==> src/rtl/pipelined_adder_if.sv <==
// ---------------------------------------------------------------------------
// pipelined_adder_if
//   Streaming handshake bundle for pipelined_adder.
//   The N parameter must match the N of the pipelined_adder it is bound to.
//
//   Signals
//     in_valid  : producer offers A/B/sub/cin this cycle
//     in_ready  : adder accepts operands this cycle
//     A, B      : N-bit operands
//     sub       : 0 = add, 1 = subtract
//     cin       : carry-in (add) / borrow-in (subtract)
//     out_valid : R/ovf hold a valid result
//     out_ready : consumer takes the result this cycle
//     R         : N+1-bit result, R[N] = carry-out (subtract: 1 = no borrow)
//     ovf       : signed two's-complement overflow of R[N-1:0]
//
//   Modports
//     master : environment side (producer and consumer)
//     slave  : adder side
// ---------------------------------------------------------------------------
interface pipelined_adder_if #(
  parameter int N = 32
);
  logic         in_valid;
  logic         in_ready;
  logic [N-1:0] A;
  logic [N-1:0] B;
  logic         sub;
  logic         cin;
  logic         out_valid;
  logic         out_ready;
  logic [N:0]   R;
  logic         ovf;

  modport master (
    output in_valid, A, B, sub, cin, out_ready,
    input  in_ready, out_valid, R, ovf
  );

  modport slave (
    input  in_valid, A, B, sub, cin, out_ready,
    output in_ready, out_valid, R, ovf
  );
endinterface

==> src/rtl/pipelined_adder.sv <==
// ---------------------------------------------------------------------------
// pipelined_adder
//   Pipelined N-bit adder/subtractor. The operands are split into STAGES
//   segments of SEG = N/STAGES bits; stage k adds segment k and registers its
//   carry into stage k+1. One operation per clock at full throughput, with a
//   valid/ready handshake on both sides. The last stage register is the
//   output register, so latency is STAGES edges including the accept.
//
//   Parameters
//     N      : operand width (>= 1)
//     STAGES : pipeline depth, must divide N exactly
//
//   Ports
//     clk   : rising-edge clock
//     rst_n : asynchronous active-low reset (clears control and data)
//     bus   : pipelined_adder_if.slave (in_valid/in_ready/A/B/sub/cin,
//             out_valid/out_ready/R/ovf)
// ---------------------------------------------------------------------------
module pipelined_adder #(
  parameter int N      = 32,
  parameter int STAGES = 4
) (
  input  logic             clk,
  input  logic             rst_n,
  pipelined_adder_if.slave bus
);

  localparam int SEG = N / STAGES;

  // One segment of the carry chain: SEG-bit sum plus carry-out on top.
  function automatic logic [SEG:0] seg_add(input logic [SEG-1:0] a,
                                           input logic [SEG-1:0] b,
                                           input logic           c);
    seg_add = {1'b0, a} + {1'b0, b} + {{SEG{1'b0}}, c};
  endfunction

  // Signed overflow: like-signed operands producing a result of the other sign.
  function automatic logic ovf_flag(input logic a_msb,
                                    input logic bx_msb,
                                    input logic r_msb);
    ovf_flag = (a_msb == bx_msb) && (r_msb != a_msb);
  endfunction

  // Stage 0 has no predecessor; clamp so the unrolled index stays in range.
  function automatic int prev_idx(input int k);
    prev_idx = (k == 0) ? 0 : k - 1;
  endfunction

  logic         adv;
  logic         vld_p  [STAGES];
  logic [N-1:0] a_p    [STAGES];
  logic [N-1:0] bx_p   [STAGES];
  logic [N-1:0] r_p    [STAGES];
  logic         c_p    [STAGES];
  logic         ovf_p;

  logic [N-1:0] a_nx   [STAGES];
  logic [N-1:0] bx_nx  [STAGES];
  logic [N-1:0] r_nx   [STAGES];
  logic         cin_nx [STAGES];
  logic [SEG:0] sum_nx [STAGES];
  logic         ovf_nx;

  // The whole pipe moves as one: bubbles shift too, so the only stall source
  // is a valid result the consumer has not taken.
  assign adv          = !vld_p[STAGES-1] || bus.out_ready;
  assign bus.in_ready = adv;

  always_comb begin
    ovf_nx = 1'b0;
    for (int k = 0; k < STAGES; k++) begin
      a_nx[k]   = '0;
      bx_nx[k]  = '0;
      r_nx[k]   = '0;
      cin_nx[k] = 1'b0;
      sum_nx[k] = '0;
    end
    for (int k = 0; k < STAGES; k++) begin
      if (k == 0) begin
        // Operand transform: subtract is A + ~B + ~cin.
        a_nx[k]   = bus.A;
        bx_nx[k]  = bus.sub ? ~bus.B : bus.B;
        cin_nx[k] = bus.sub ^ bus.cin;
        r_nx[k]   = '0;
      end else begin
        // Stage boundary k-1 -> k: operands, partial result and carry.
        a_nx[k]   = a_p[prev_idx(k)];
        bx_nx[k]  = bx_p[prev_idx(k)];
        cin_nx[k] = c_p[prev_idx(k)];
        r_nx[k]   = r_p[prev_idx(k)];
      end
      sum_nx[k] = seg_add(a_nx[k][k*SEG +: SEG], bx_nx[k][k*SEG +: SEG], cin_nx[k]);
      r_nx[k][k*SEG +: SEG] = sum_nx[k][SEG-1:0];
    end
    // Last stage: the result MSB is final here, so overflow is resolved here.
    ovf_nx = ovf_flag(a_nx[STAGES-1][N-1], bx_nx[STAGES-1][N-1], r_nx[STAGES-1][N-1]);
  end

  always_ff @(posedge clk or negedge rst_n) begin
    if (!rst_n) begin
      for (int k = 0; k < STAGES; k++) begin
        vld_p[k] <= 1'b0;
        a_p[k]   <= '0;
        bx_p[k]  <= '0;
        r_p[k]   <= '0;
        c_p[k]   <= 1'b0;
      end
      ovf_p <= 1'b0;
    end else if (adv) begin
      for (int k = 0; k < STAGES; k++) begin
        vld_p[k] <= (k == 0) ? bus.in_valid : vld_p[prev_idx(k)];
        a_p[k]   <= a_nx[k];
        bx_p[k]  <= bx_nx[k];
        r_p[k]   <= r_nx[k];
        c_p[k]   <= sum_nx[k][SEG];
      end
      ovf_p <= ovf_nx;
    end
  end

  // Output register is the last stage.
  assign bus.out_valid = vld_p[STAGES-1];
  assign bus.R         = {c_p[STAGES-1], r_p[STAGES-1]};
  assign bus.ovf       = ovf_p;

endmodule

==> src/flat_wrapper.sv <==
// flat-port wrapper written by rule: the top's interface ports become plain ports
module pipelined_adder_flat 
#(
  parameter int N      = 32,
  parameter int STAGES = 4
)
  (clk, rst_n, bus_in_valid, bus_A, bus_B, bus_sub, bus_cin, bus_out_ready, bus_in_ready, bus_out_valid, bus_R, bus_ovf);
  pipelined_adder_if #(.N(N)) bus_i ();
  input  logic clk;
  input  logic rst_n;
  input wire logic [$bits(bus_i.in_valid)-1:0] bus_in_valid;
  input wire logic [$bits(bus_i.A)-1:0] bus_A;
  input wire logic [$bits(bus_i.B)-1:0] bus_B;
  input wire logic [$bits(bus_i.sub)-1:0] bus_sub;
  input wire logic [$bits(bus_i.cin)-1:0] bus_cin;
  input wire logic [$bits(bus_i.out_ready)-1:0] bus_out_ready;
  output wire logic [$bits(bus_i.in_ready)-1:0] bus_in_ready;
  output wire logic [$bits(bus_i.out_valid)-1:0] bus_out_valid;
  output wire logic [$bits(bus_i.R)-1:0] bus_R;
  output wire logic [$bits(bus_i.ovf)-1:0] bus_ovf;
  assign bus_i.in_valid = bus_in_valid;
  assign bus_i.A = bus_A;
  assign bus_i.B = bus_B;
  assign bus_i.sub = bus_sub;
  assign bus_i.cin = bus_cin;
  assign bus_i.out_ready = bus_out_ready;
  assign bus_in_ready = bus_i.in_ready;
  assign bus_out_valid = bus_i.out_valid;
  assign bus_R = bus_i.R;
  assign bus_ovf = bus_i.ovf;
  pipelined_adder #(.N(N), .STAGES(STAGES)) u_core (.clk(clk), .rst_n(rst_n), .bus(bus_i));
endmodule
==> config.mk <==
export PLATFORM = asap7
export DESIGN_NAME = pipelined_adder_flat
export DESIGN_NICKNAME = d
export VERILOG_FILES = /design/src/rtl/pipelined_adder_if.sv /design/src/rtl/pipelined_adder.sv /design/src/flat_wrapper.sv
export SDC_FILE = /design/constraint.sdc
export NUM_CORES = 1
export LEC_CHECK = 0
export BUFFER_PORTS_ARGS = -buffer_cell BUFx3_ASAP7_75t_R
export CAP_MARGIN = 20
export CORE_UTILIZATION = 40
export CORNER = BC
export CTS_CLUSTER_DIAMETER = 5
export DETAILED_ROUTE_END_ITERATION = 6
export PLACE_DENSITY = 0.73
export SLEW_MARGIN = 40
export SYNTH_ARGS = -nofsm -noshare
export SYNTH_HDL_FRONTEND = slang
export SYNTH_SLANG_ARGS = --single-unit
==> constraint.sdc <==
# times in ps, capacitances in fF
create_clock -name clk -period 380 [get_ports clk]
set_input_delay 114 -clock clk [delete_from_list [all_inputs] [get_ports clk]]
set_output_delay 114 -clock clk [all_outputs]
set_load 0.5 [all_outputs]
; Word level (Yosys, flattened, before mapping)
; Cells that the tools add are included.
[word_totals]
latch_bits = 0
ram_bits = 0
romBits = 0
ff_bits = 281
output_inout_bits = 36
word_cells = 35
mem_count = 0
inputBits = 70
[classes]
bitwise = 2
div = 0
add_sub_neg = 8
mul = 0
muxes = 1
shift = 0
n_lt_le_gt_ge = 0
reduce_logical = 3
n_eq_ne = 2
[op_table]
columns = cell, n
row1 = $add A8 B8 Y9, 4
row2 = $add A9 B1 Y9, 4
row3 = $mux W32, 1
row4 = $not A32 Y32, 1
row5 = $eq A1 B1 Y1, 1
row6 = $logic_and A1 B1 Y1, 1
row7 = $logic_not A1 Y1, 1
row8 = $logic_or A1 B1 Y1, 1
row9 = $ne A1 B1 Y1, 1
row10 = $xor A1 B1 Y1, 1

; Depth between registers and ports, before layout
; Gate-level depths: netlist of run 1.
[depth]
ltp_word = 4
mapped_depth = 13
depth_no_buf = 12

; Worst setup path after synthesis of run 1
; Ideal clock, no wire load.
[synth_timing]
kind = input -> register
start = in bus_sub
end = reg u_core.r_p (netlist bit u_core.r_nx[70])
arrival_time_ps = 396.1
slack_ps = -30.8
t_required_ps = 365.3
path_stages = 13
cell_sequence = BUFx4f > BUFx3 > BUFx2 > BUFx2 > XNOR2x2 > FAx1 > FAx1 > AND2x2 > MAJx2 > AOI221x1 > OR3x1 > XOR2x2 > AO21x1
[synth_via]
elab_chain_cells = 3
[synth_rtl]
columns = element, line_no
row1 = from (decl), flat_wrapper.sv:14  ; input wire logic [$bits(bus_i.sub)-1:0] bus_sub;
row2 = $mux W32, pipelined_adder.sv:82  ; bx_nx[k] = bus.sub ? ~bus.B : bus.B;
row3 = $add A8 B8 Y9, pipelined_adder.sv:34  ; seg_add = {1'b0, a} + {1'b0, b} + {{SEG{1'b0}}, c};
row4 = $add A9 B1 Y9 *, pipelined_adder.sv:34
row5 = "to (signal, indexed assignment)", pipelined_adder.sv:114  ; r_p[k] <= r_nx[k];
row6 = to (decl), pipelined_adder.sv:53  ; logic [N-1:0] r_p [STAGES];
; Mark *: on every way between the ends. The rest lies on a longest branch, timed or not.
; A chain may end at the register's enable or synchronous reset.

; Final worst setup path of run 1
[layout_timing]
start = in bus_out_ready
end = out bus_in_ready
[layout_via]
elab_chain_cells = 1
[layout_rtl]
columns = element, line_no
row1 = from (decl), flat_wrapper.sv:16  ; input wire logic [$bits(bus_i.out_ready)-1:0] bus_out_ready;
row2 = $logic_or A1 B1 Y1, pipelined_adder.sv:66  ; assign adv = !vld_p[STAGES-1] || bus.out_ready;
row3 = to (decl), flat_wrapper.sv:17  ; output wire logic [$bits(bus_i.in_ready)-1:0] bus_in_ready;
; Every way passes these cells.

==> impl_metrics.ini, run 1 <==
[outcome]
status = finished clean

[clock_tree]
path_clk_slew_ps = 16
cts_buffers = 17
hold_buffers = 0
cts_sinks = 185
h-tree-depth = 4
clkLatencyLatePin_ps = 64
root_buffer = BUFx4
ctsResizeCount = 0
cts_tree = done
cts_setup_buffers = 0
cts_buffer_depth = 2

[placed_design]
post-dp-hpwl_um = 1530
postPlaceCellArea_sq_um = 157
gp_congestion = 0.553
io_buffers = 105

[global_route]
grt_pass1_wl_um = 3560
gr-max-usage-layer = M2
globalRoutem3Util_pct = 11.6
grt_start_max_net_pins = 112
grt_overflow = 0
m2_usage_pct = 15.4
use_m4_pct = 1.72
grt_pass1_vias = 7431
track_usage_pct = 6.31

[final_layout]
syn_to_final_growth_pct = 17.8
final_nets = 1207
final_layout_size_suffix_gt1_share_pct = 36.1
finish.instance_area_sq_um = 162
diodes = 0

[timing]
tns_ps = 0
max_freq_mhz = 3360
rsz0062_at_grt = no
tightest_slew_ps = 199
relSlewSlack_pct = 37.7
skew_ps = 5.27
finalSetupViolCount = 0
fin_crit_sh_pct = 78.4
finalMaxSlewViolations = 0
finalCriticalPeriod_ps = 298
finalHoldViolCount = 0

[yosys]
yosys-top-cells-count = DFFASRHQNx1 (185), AND2x2 (88), AOI21x1 (75), AO21x1 (73), INVx1 (68)
synth_flop_cell = DFFASRHQNx1
ys_seq_elements = 185
synth.distinct_cells = 32
ys_async_sr_fraction_pct = 100
synth_top_cell_by_area = DFFASRHQNx1
syn_area_sq_um = 138
netlist_instances = 857
ys.warnings.count = 1
synth.most_common_cell = DFFASRHQNx1
synth_top_cell_area_share_pct = 50.9
synth.avg_cell_area_sq_um = 0.161
synth-seq-area-share_pct = 50.9
synth_area_leaders = DFFASRHQNx1 (51%), AOI21x1 (6.3%), AND2x2 (5.6%)

[critical_path]
cpLargestDelayFamily = buffers and inverters
path_cells = BUFx3 > NOR2x2 > INVx3 > BUFx3
worstSetupStartpoint = bus_out_ready
path_max_fanout = 17
critPathArrivalTime_ps = 184
crit_required_ps = 266
cp_num_cells = 4
endpoint = bus_in_ready
crit_slowest_cell = INVx3
start_kind = input pin
rr_startpoint = u_core.c_p[2]$_DFFE_PN0P_
worstSetupEndpointType = output pin
ff2ff_setup_slack_ps = 100
rr_endpoint = u_core.r_nx[23]$_DFFE_PN0P_
worst_path_largest_cell_delay_ps = 20
ff2ff_path_depth = 12
critPathKind = in -> out
path_buf_inv = 3
crit_top_cell = BUFx3

[detailed_routing]
routed_wl_um = 2140
remaining_drc_errors = 0
first_pass_iters = 4
vias_per_cell = 6.26
wl_per_cell_um = 1.68
dr.first_iter.drc_count = 211
vias = 7982
antenna_left = 0

[power_and_ir_drop]
swShare_pct = 33.4
total_power_mw = 3.63
ir_drop_uv = 5060
power_density_nw_per_um2 = 22400
clock_power_share_pct = 16.3
comb_power_share_pct = 43.2
pwr-share-seq_pct = 40.5
p_int_mw = 2.42
power.switching_mw = 1.21
cellLeakagePower_nw = 82.0

[floorplanning]
dieArea_sq_um = 423
die_h_um = 20.6
io_pins = 106
coreArea_sq_um = 340
initial_core_util_pct = 40.5
rows = 68
die_width_um = 20.6

[flow_run]
cap_violations = 0

[hold_path]
hp-class = reg -> reg
[cell type report]
cell class	instances	area (sq um)
Clock inverter	13	1.94
Inverter	69	3.06
Tie cell	185	8.09
Sequential cell	185	70.1
Clock buffer	18	3.60
Fill cell	1654	178
Multi-Input combinational cell	554	61.1
Timing Repair Buffer	115	10.5
Tap cell	136	3.97
[placed cells by master (no fill, tap or decap), drive strengths merged, types with 2 or more instances in the layout]
cell       instances
AO31               2
OR2                5
MAJ               28
XNOR2             29
BUF              133
AOI211             2
TIEHI            185
DFFASRHQN        185
AOI21             75
XOR2              47
NAND2             56
CKINVDC            3
OA21              51
FA                10
NOR2              55
INV               79
OR3                6
AND2              88
AO221              5
OA211              7
AND3               5
AO21              73
OA22               4
[sequential cells by signal (all words and copies together), names as in the netlist]
register and cells:
u_core.bus.out_valid 1, u_core.vld_p 3, u_core.r_nx 48, u_core.c_p 3, u_core.a_nx 48, u_core.bus.ovf 1
u_core.bx_nx 48, u_core.bus.R 33
[metrics by stage]
stage,worst slack [ps],instances,utilization (%),hold WS [ps]
after floorplan,0.825,1041,-,35.6
final,82.1,1275,47.8,32.8
after CTS,83.6,1275,47.8,34.2
after global routing,79.6,1275,47.8,34.3
after detailed placement,28.7,1244,46.1,36.6
after global placement,30.8,1244,46.1,36.2
[logic make-up (layout without fill, tap and decap cells)]
group,count (synthesis),after routing,share of synthesized area [%]
AOI/OAI and AO/OA,223,223,17.5
DFF,185,185,50.9
other,1,185,0.0317
buffers and inverters,117,215,4.79
adders and majority gates,38,38,4.15
xor gates and xnor gates,76,76,8.85
and+or+nand+nor,217,217,13.8
[worst reg2reg max path, stage by stage (launching register included)]
cell	delay [ps]
DFFASRHQNx1	45
INVx1	14
FAx1	15
INVx1	13
FAx1	19
INVx1	14
FAx1	22
MAJx2	26
MAJx2	22
MAJx2	21
MAJx2	20
XNOR2x2	20
OA21x2	14
[worst min path at each step]
stage / startpoint / endpoint / slack [ps] / cells after the start
after global routing: u_core.r_nx[34]$_DFFE_PN0P_ / u_core.r_nx[2]$_DFFE_PN0P_ / 34 / 1
after global placement: u_core.vld_p[1]$_DFFE_PN0P_ / u_core.bus.out_valid$_DFFE_PN0P_ / 36 / 1
after detailed placement: u_core.vld_p[1]$_DFFE_PN0P_ / u_core.bus.out_valid$_DFFE_PN0P_ / 37 / 1
after CTS: u_core.r_nx[33]$_DFFE_PN0P_ / u_core.r_nx[1]$_DFFE_PN0P_ / 34 / 1
after floorplan: u_core.vld_p[1]$_DFFE_PN0P_ / u_core.bus.out_valid$_DFFE_PN0P_ / 36 / 1
final: u_core.r_nx[33]$_DFFE_PN0P_ / u_core.r_nx[1]$_DFFE_PN0P_ / 33 / 1
[layer usage]
metal	vias up	wire [um]
M1	3094	-
M2	4474	893
M3	329	1010
M4	85	136
M5	0	96
M6	0	0
M7	-	0
[power groups by stage]
| stage | Clock [mW] | Combinational, mW | Sequential, mW |
|---|---|---|---|
| 6_report | 0.590 | 1.57 | 1.47 |
| 5_1_grt | 0.618 | 1.65 | 1.50 |
| 4_1_cts | 0.596 | 1.58 | 1.48 |
| 3_5_place_dp | 0 | 1.57 | 1.49 |
| 3_3_place_gp | 0 | 1.56 | 1.49 |
| 2_1_floorplan | 0 | 1.35 | 1.46 |
(Power assumes the default switching activity.)
==> run 2: changes to the inputs <==
ABC_AREA = 1   (was default)
clock period = 250 ps   (was 380 ps; I/O delays follow)
==> run 2 against run 1 <==
Net effect:
- clock power up 53%
- first-iteration DRC count up 5.7%
- sequential share of layout area down 0.49 points
- register-to-register slack worse by 82 ps
- utilization up 0.54 points
- clock-buffer cell count up 3
- global-route usage up 0.59 points
- synthesized area about the same
- sequential cell count unchanged
- wire length up 6.9%
- sequential power up 52%
- cell area up 1.1%
==> impl_metrics.ini, run 2 <==
[outcome]
status = finished clean

[placed_design]
io_buffers = 105
postPlaceCellArea_sq_um = 159
gp_congestion = 0.535
post-dp-hpwl_um = 1680

[timing]
rsz0062_at_grt = no
finalSetupViolCount = 0
skew_ps = 4.93
relSlewSlack_pct = 58.9
finalCriticalPeriod_ps = 233
tightest_slew_ps = 131
hold_ws_ps = 20.7
finalHoldViolCount = 0
finalMaxSlewViolations = 0
fin_crit_sh_pct = 93.3
max_freq_mhz = 4290

[detailed_routing]
antenna_left = 0
vias_per_cell = 6.15
routed-wl-m4_um = 187
wl_per_cell_um = 1.68
wl_m3_um = 1130
m2Wirelength_um = 890
remaining_drc_errors = 0
first_pass_iters = 3
dr.first_iter.drc_count = 223
routed_wl_um = 2290
vias = 8374

[clock_tree]
hold_buffers = 0
cts_sinks = 185
clkLatencyLatePin_ps = 65
cts_setup_buffers = 1
cts_buffers = 17
root_buffer = BUFx4
path_clk_slew_ps = 16
ctsResizeCount = 0
cts_buffer_depth = 2
cts_tree = done
h-tree-depth = 4

[critical_path]
crit_required_ps = 175
rr_startpoint = u_core.a_nx[72]$_DFFE_PN0P_
path_max_fanout = 4
rr_endpoint = u_core.r_nx[46]$_DFFE_PN0P_
critPathKind = reg -> out
start_kind = flop
critPathArrivalTime_ps = 158
worstSetupEndpointType = output pin
ff2ff_setup_slack_ps = 18
ff2ff_path_depth = 11

[yosys]
synth_area_leaders = DFFASRHQNx1 (51%), AO21x1 (9.2%), NOR2x1 (9.0%)
synth.distinct_cells = 27
synth_top_cell_by_area = DFFASRHQNx1
synth_flop_cell = DFFASRHQNx1
synth.avg_cell_area_sq_um = 0.150
synth-seq-area-share_pct = 50.8
netlist_instances = 917
syn_area_sq_um = 138
synth_top_cell_area_share_pct = 50.8
yosys-top-cells-count = DFFASRHQNx1 (185), AO21x1 (145), NOR2x1 (142), INVx1 (114), AND2x2 (74)
ys_async_sr_fraction_pct = 100
ys_seq_elements = 185
ys.warnings.count = 1
synth.most_common_cell = DFFASRHQNx1

[final_layout]
syn_to_final_growth_pct = 19.0
n_fill_cell = 1699
final_nets = 1295
final_layout_size_suffix_gt1_share_pct = 26.7
diodes = 0
final_cell_mix = DFFASRHQNx1 (185), TIEHIx1 (185), AO21x1 (145), NOR2x1 (141), BUFx3 (129)
utilization_pct = 48.3
finish.instance_area_sq_um = 164

[global_route]
track_usage_pct = 6.91
grt_pass1_vias = 8111
grt_overflow = 0
grt_pass1_wl_um = 3830
grt_start_max_net_pins = 58

[floorplanning]
die_width_um = 20.6
rows = 68
initial_core_util_pct = 40.6
die_h_um = 20.6
io_pins = 106
coreArea_sq_um = 340
dieArea_sq_um = 423

[power_and_ir_drop]
power_density_nw_per_um2 = 35200
ir_drop_uv = 8540
cellLeakagePower_nw = 79.1

[hold_path]
hp-class = in -> reg
min_from = bus_A[10]
min_to = u_core.a_nx[74]$_DFFE_PN0P_
whs_path_depth = 2

[flow_run]
cap_violations = 0
-- run 2: final cells by class --
class,instances,area (sq um),share of cell area [%]
clock buffer,21,4.08,2.49
clock inverter,9,0.787,0.479
inverter,114,5.02,3.05
multi-input combinational,572,59.3,36.1
sequential,185,70.1,42.7
tap,136,3.97,2.41
tie,185,8.09,4.93
timing repair buffer,140,12.8,7.82
-- run 2: metal layers --
| metal | track usage, % | up-vias | part of all wire, % |
|---|---|---|---|
| M7 | 0 | - | 0 |
| M6 | 0 | 0 | 0 |
| M5 | 2.36 | 0 | 3.6 |
| M4 | 2.02 | 78 | 8.2 |
| M3 | 13.5 | 390 | 49 |
| M2 | 16.1 | 4671 | 39 |
| M1 | - | 3235 | - |
-- run 2: stage by stage --
step           power, mW  worst slack [ps]  setup TNS (ps)  cells
2_1_floorplan       4.46             -28.6            -145   1101
3_3_place_gp        4.88             -5.94           -8.68   1331
3_5_place_dp        4.92             -6.75           -11.5   1331
4_1_cts             5.82              11.5               0   1362
5_1_grt             6.00              5.94               0   1362
6_report            5.79              16.7               0   1362
-- run 2: logic make-up (layout without fill, tap and decap cells) --
logic type      Yosys count  count (layout)  share of synthesized area, %
xor+xnor                 66              66                          7.74
other cells               1             185                        0.0317
flops                   185             185                          50.8
buf+inv                 159             284                          6.18
compound gates          231             231                          16.6
simple gates            260             260                          16.7
fa+ha+maj                15              15                          1.95
-- run 2: power breakdown --
part / switching [mW] / internal (mW) / total (mW)
registers: 0.370 / 1.86 / 2.23
clock network: 0.426 / 0.476 / 0.901
logic: 1.29 / 1.36 / 2.66
total: 2.09 / 3.70 / 5.79
-- run 2: worst max-delay path by stage --
stage / from / endpoint / cells after the start
after global placement: bus_sub / u_core.r_nx[70]$_DFFE_PN0P_ / 9
after detailed placement: bus_sub / u_core.r_nx[70]$_DFFE_PN0P_ / 9
after global routing: u_core.a_nx[48]$_DFFE_PN0P_ / u_core.r_nx[23]$_DFFE_PN0P_ / 10
final: u_core.bus.out_valid$_DFFE_PN0P_ / bus_in_ready / 3
after floorplan: bus_sub / u_core.r_nx[70]$_DFFE_PN0P_ / 11
after CTS: u_core.bus.out_valid$_DFFE_PN0P_ / bus_in_ready / 3
-- run 2: worst max-delay path, cell delays in order (launching register included) --
cell and delay, ps:
DFFASRHQNx1 51, NOR2x2 14, INVx3 11, BUFx3 15
==> run 3: changes to the inputs <==
CTS_BUF_LIST = BUFx4_ASAP7_75t_R BUFx8_ASAP7_75t_R   (was default)
==> run 3 against run 2 <==
Net effect:
- highest routed layer unchanged
- register-to-register slack about the same
- critical path type is now reg -> reg
- clock skew up 0.39 ps
- worst hold slack better by 3.4 ps
==> impl_metrics.ini, run 3 (same netlist as run 2, synthesis figures left out) <==
[outcome]
status = finished clean

[critical_path]
rr_endpoint = u_core.bus.R[31]$_DFFE_PN0P_
ff2ff_setup_slack_ps = 17
rr_startpoint = u_core.c_p[1]$_DFFE_PN0P_
ff2ff_path_depth = 9
critPathArrivalTime_ps = 281
crit_required_ps = 298
start_kind = flop
critPathKind = reg -> reg
worstSetupEndpointType = flop
path_max_fanout = 3

[detailed_routing]
antenna_left = 0
m2Wirelength_um = 898
vias_per_cell = 6.12
first_pass_iters = 3
dr.first_iter.drc_count = 250
remaining_drc_errors = 0
routed_wl_um = 2280
wl_per_cell_um = 1.67
routed-wl-m4_um = 182
vias = 8348
wl_m3_um = 1120

[hold_path]
hp-class = in -> reg
whs_path_depth = 2
min_to = u_core.a_nx[74]$_DFFE_PN0P_
min_from = bus_A[10]

[timing]
skew_ps = 5.32
rsz0062_at_grt = no
finalMaxSlewViolations = 0
finalHoldViolCount = 0
hold_ws_ps = 24.1
tns_ps = 0
fin_ws_ps = 17.3
finalSetupViolCount = 0
relSlewSlack_pct = 45.7
max_freq_mhz = 4300
finalCriticalPeriod_ps = 233
fin_crit_sh_pct = 93.1
tightest_slew_ps = 174

[final_layout]
final_cell_mix = DFFASRHQNx1 (185), TIEHIx1 (185), AO21x1 (145), NOR2x1 (141), BUFx3 (131)
final_layout_size_suffix_gt1_share_pct = 26.8
final_nets = 1297
diodes = 0
syn_to_final_growth_pct = 18.6
n_fill_cell = 1703
finish.instance_area_sq_um = 164

[floorplanning]
rows = 68
io_pins = 106
coreArea_sq_um = 340
initial_core_util_pct = 40.6
die_width_um = 20.6
dieArea_sq_um = 423
die_h_um = 20.6

[clock_tree]
cts_sinks = 185
cts_buffers = 17
clkLatencyLatePin_ps = 61
ctsResizeCount = 0
hold_buffers = 0
root_buffer = BUFx4
cts_setup_buffers = 0
cts_tree = done
path_clk_slew_ps = 17
cts_buffer_depth = 2
h-tree-depth = 4

[flow_run]
cap_violations = 0

[power_and_ir_drop]
cellLeakagePower_nw = 78.2
power_density_nw_per_um2 = 34600
total_power_mw = 5.66
ir_drop_uv = 8220

[placed_design]
post-dp-hpwl_um = 1680
io_buffers = 105
postPlaceCellArea_sq_um = 159
gp_congestion = 0.535
dp_slack_ps = -6.75

[global_route]
grt_pass1_wl_um = 3820
grt_overflow = 0
track_usage_pct = 6.88
grt_start_max_net_pins = 58
grt_pass1_vias = 8047
[run 3: where the power goes]
part           switching [mW]  internal (mW)
sequential              0.370           1.86
combinational            1.29           1.37
clock                   0.411          0.352
[run 3: layout make-up]
class | count | area (sq um) | share of cell area (%)
Clock inverter | 11 | 0.904 | 0.552
Multi-Input combinational cell | 572 | 59.3 | 36.3
Tap cell | 136 | 3.97 | 2.42
Inverter | 114 | 5.02 | 3.07
Tie cell | 185 | 8.09 | 4.95
Sequential cell | 185 | 70.1 | 42.9
Clock buffer | 19 | 3.18 | 1.94
Timing Repair Buffer | 142 | 13.0 | 7.96
[run 3: worst max-delay path, stage by stage (launching register included)]
cell and delay, ps:
DFFASRHQNx1 46, INVx1 11, FAx1 28, INVx1 14, OA21x2 20, OAI22x1 15, NOR2x1 16, AOI21x1 20
FAx1 33, AO21x1 15
[run 3: worst max-delay path by stage]
stage | cells past startpoint | slack, ps | start | endpoint
after global routing | 10 | 7 | u_core.a_nx[48]$_DFFE_PN0P_ | u_core.r_nx[23]$_DFFE_PN0P_
after detailed placement | 9 | -7 | bus_sub | u_core.r_nx[70]$_DFFE_PN0P_
after global placement | 9 | -6 | bus_sub | u_core.r_nx[70]$_DFFE_PN0P_
after CTS | 3 | 2 | u_core.bus.out_valid$_DFFE_PN0P_ | bus_in_ready
final | 9 | 17 | u_core.c_p[1]$_DFFE_PN0P_ | u_core.bus.R[31]$_DFFE_PN0P_
after floorplan | 11 | -29 | bus_sub | u_core.r_nx[70]$_DFFE_PN0P_
[run 3: stage by stage]
| stage | std cells | utilization, % |
|---|---|---|
| after floorplan | 1101 | - |
| after global placement | 1331 | 46.8 |
| after detailed placement | 1331 | 46.8 |
| after CTS | 1361 | 48.0 |
| after global routing | 1364 | 48.1 |
| final | 1364 | 48.1 |
[run 3: routing by layer]
metal | GRT usage, % | share of wire (%) | up-vias
M5 | 2.33 | 3.6 | 0
M1 | - | - | 3238
M7 | 0 | 0 | -
M6 | 0 | 0 | 0
M4 | 2.02 | 8.0 | 81
M2 | 16.2 | 39 | 4646
M3 | 13.3 | 49 | 383
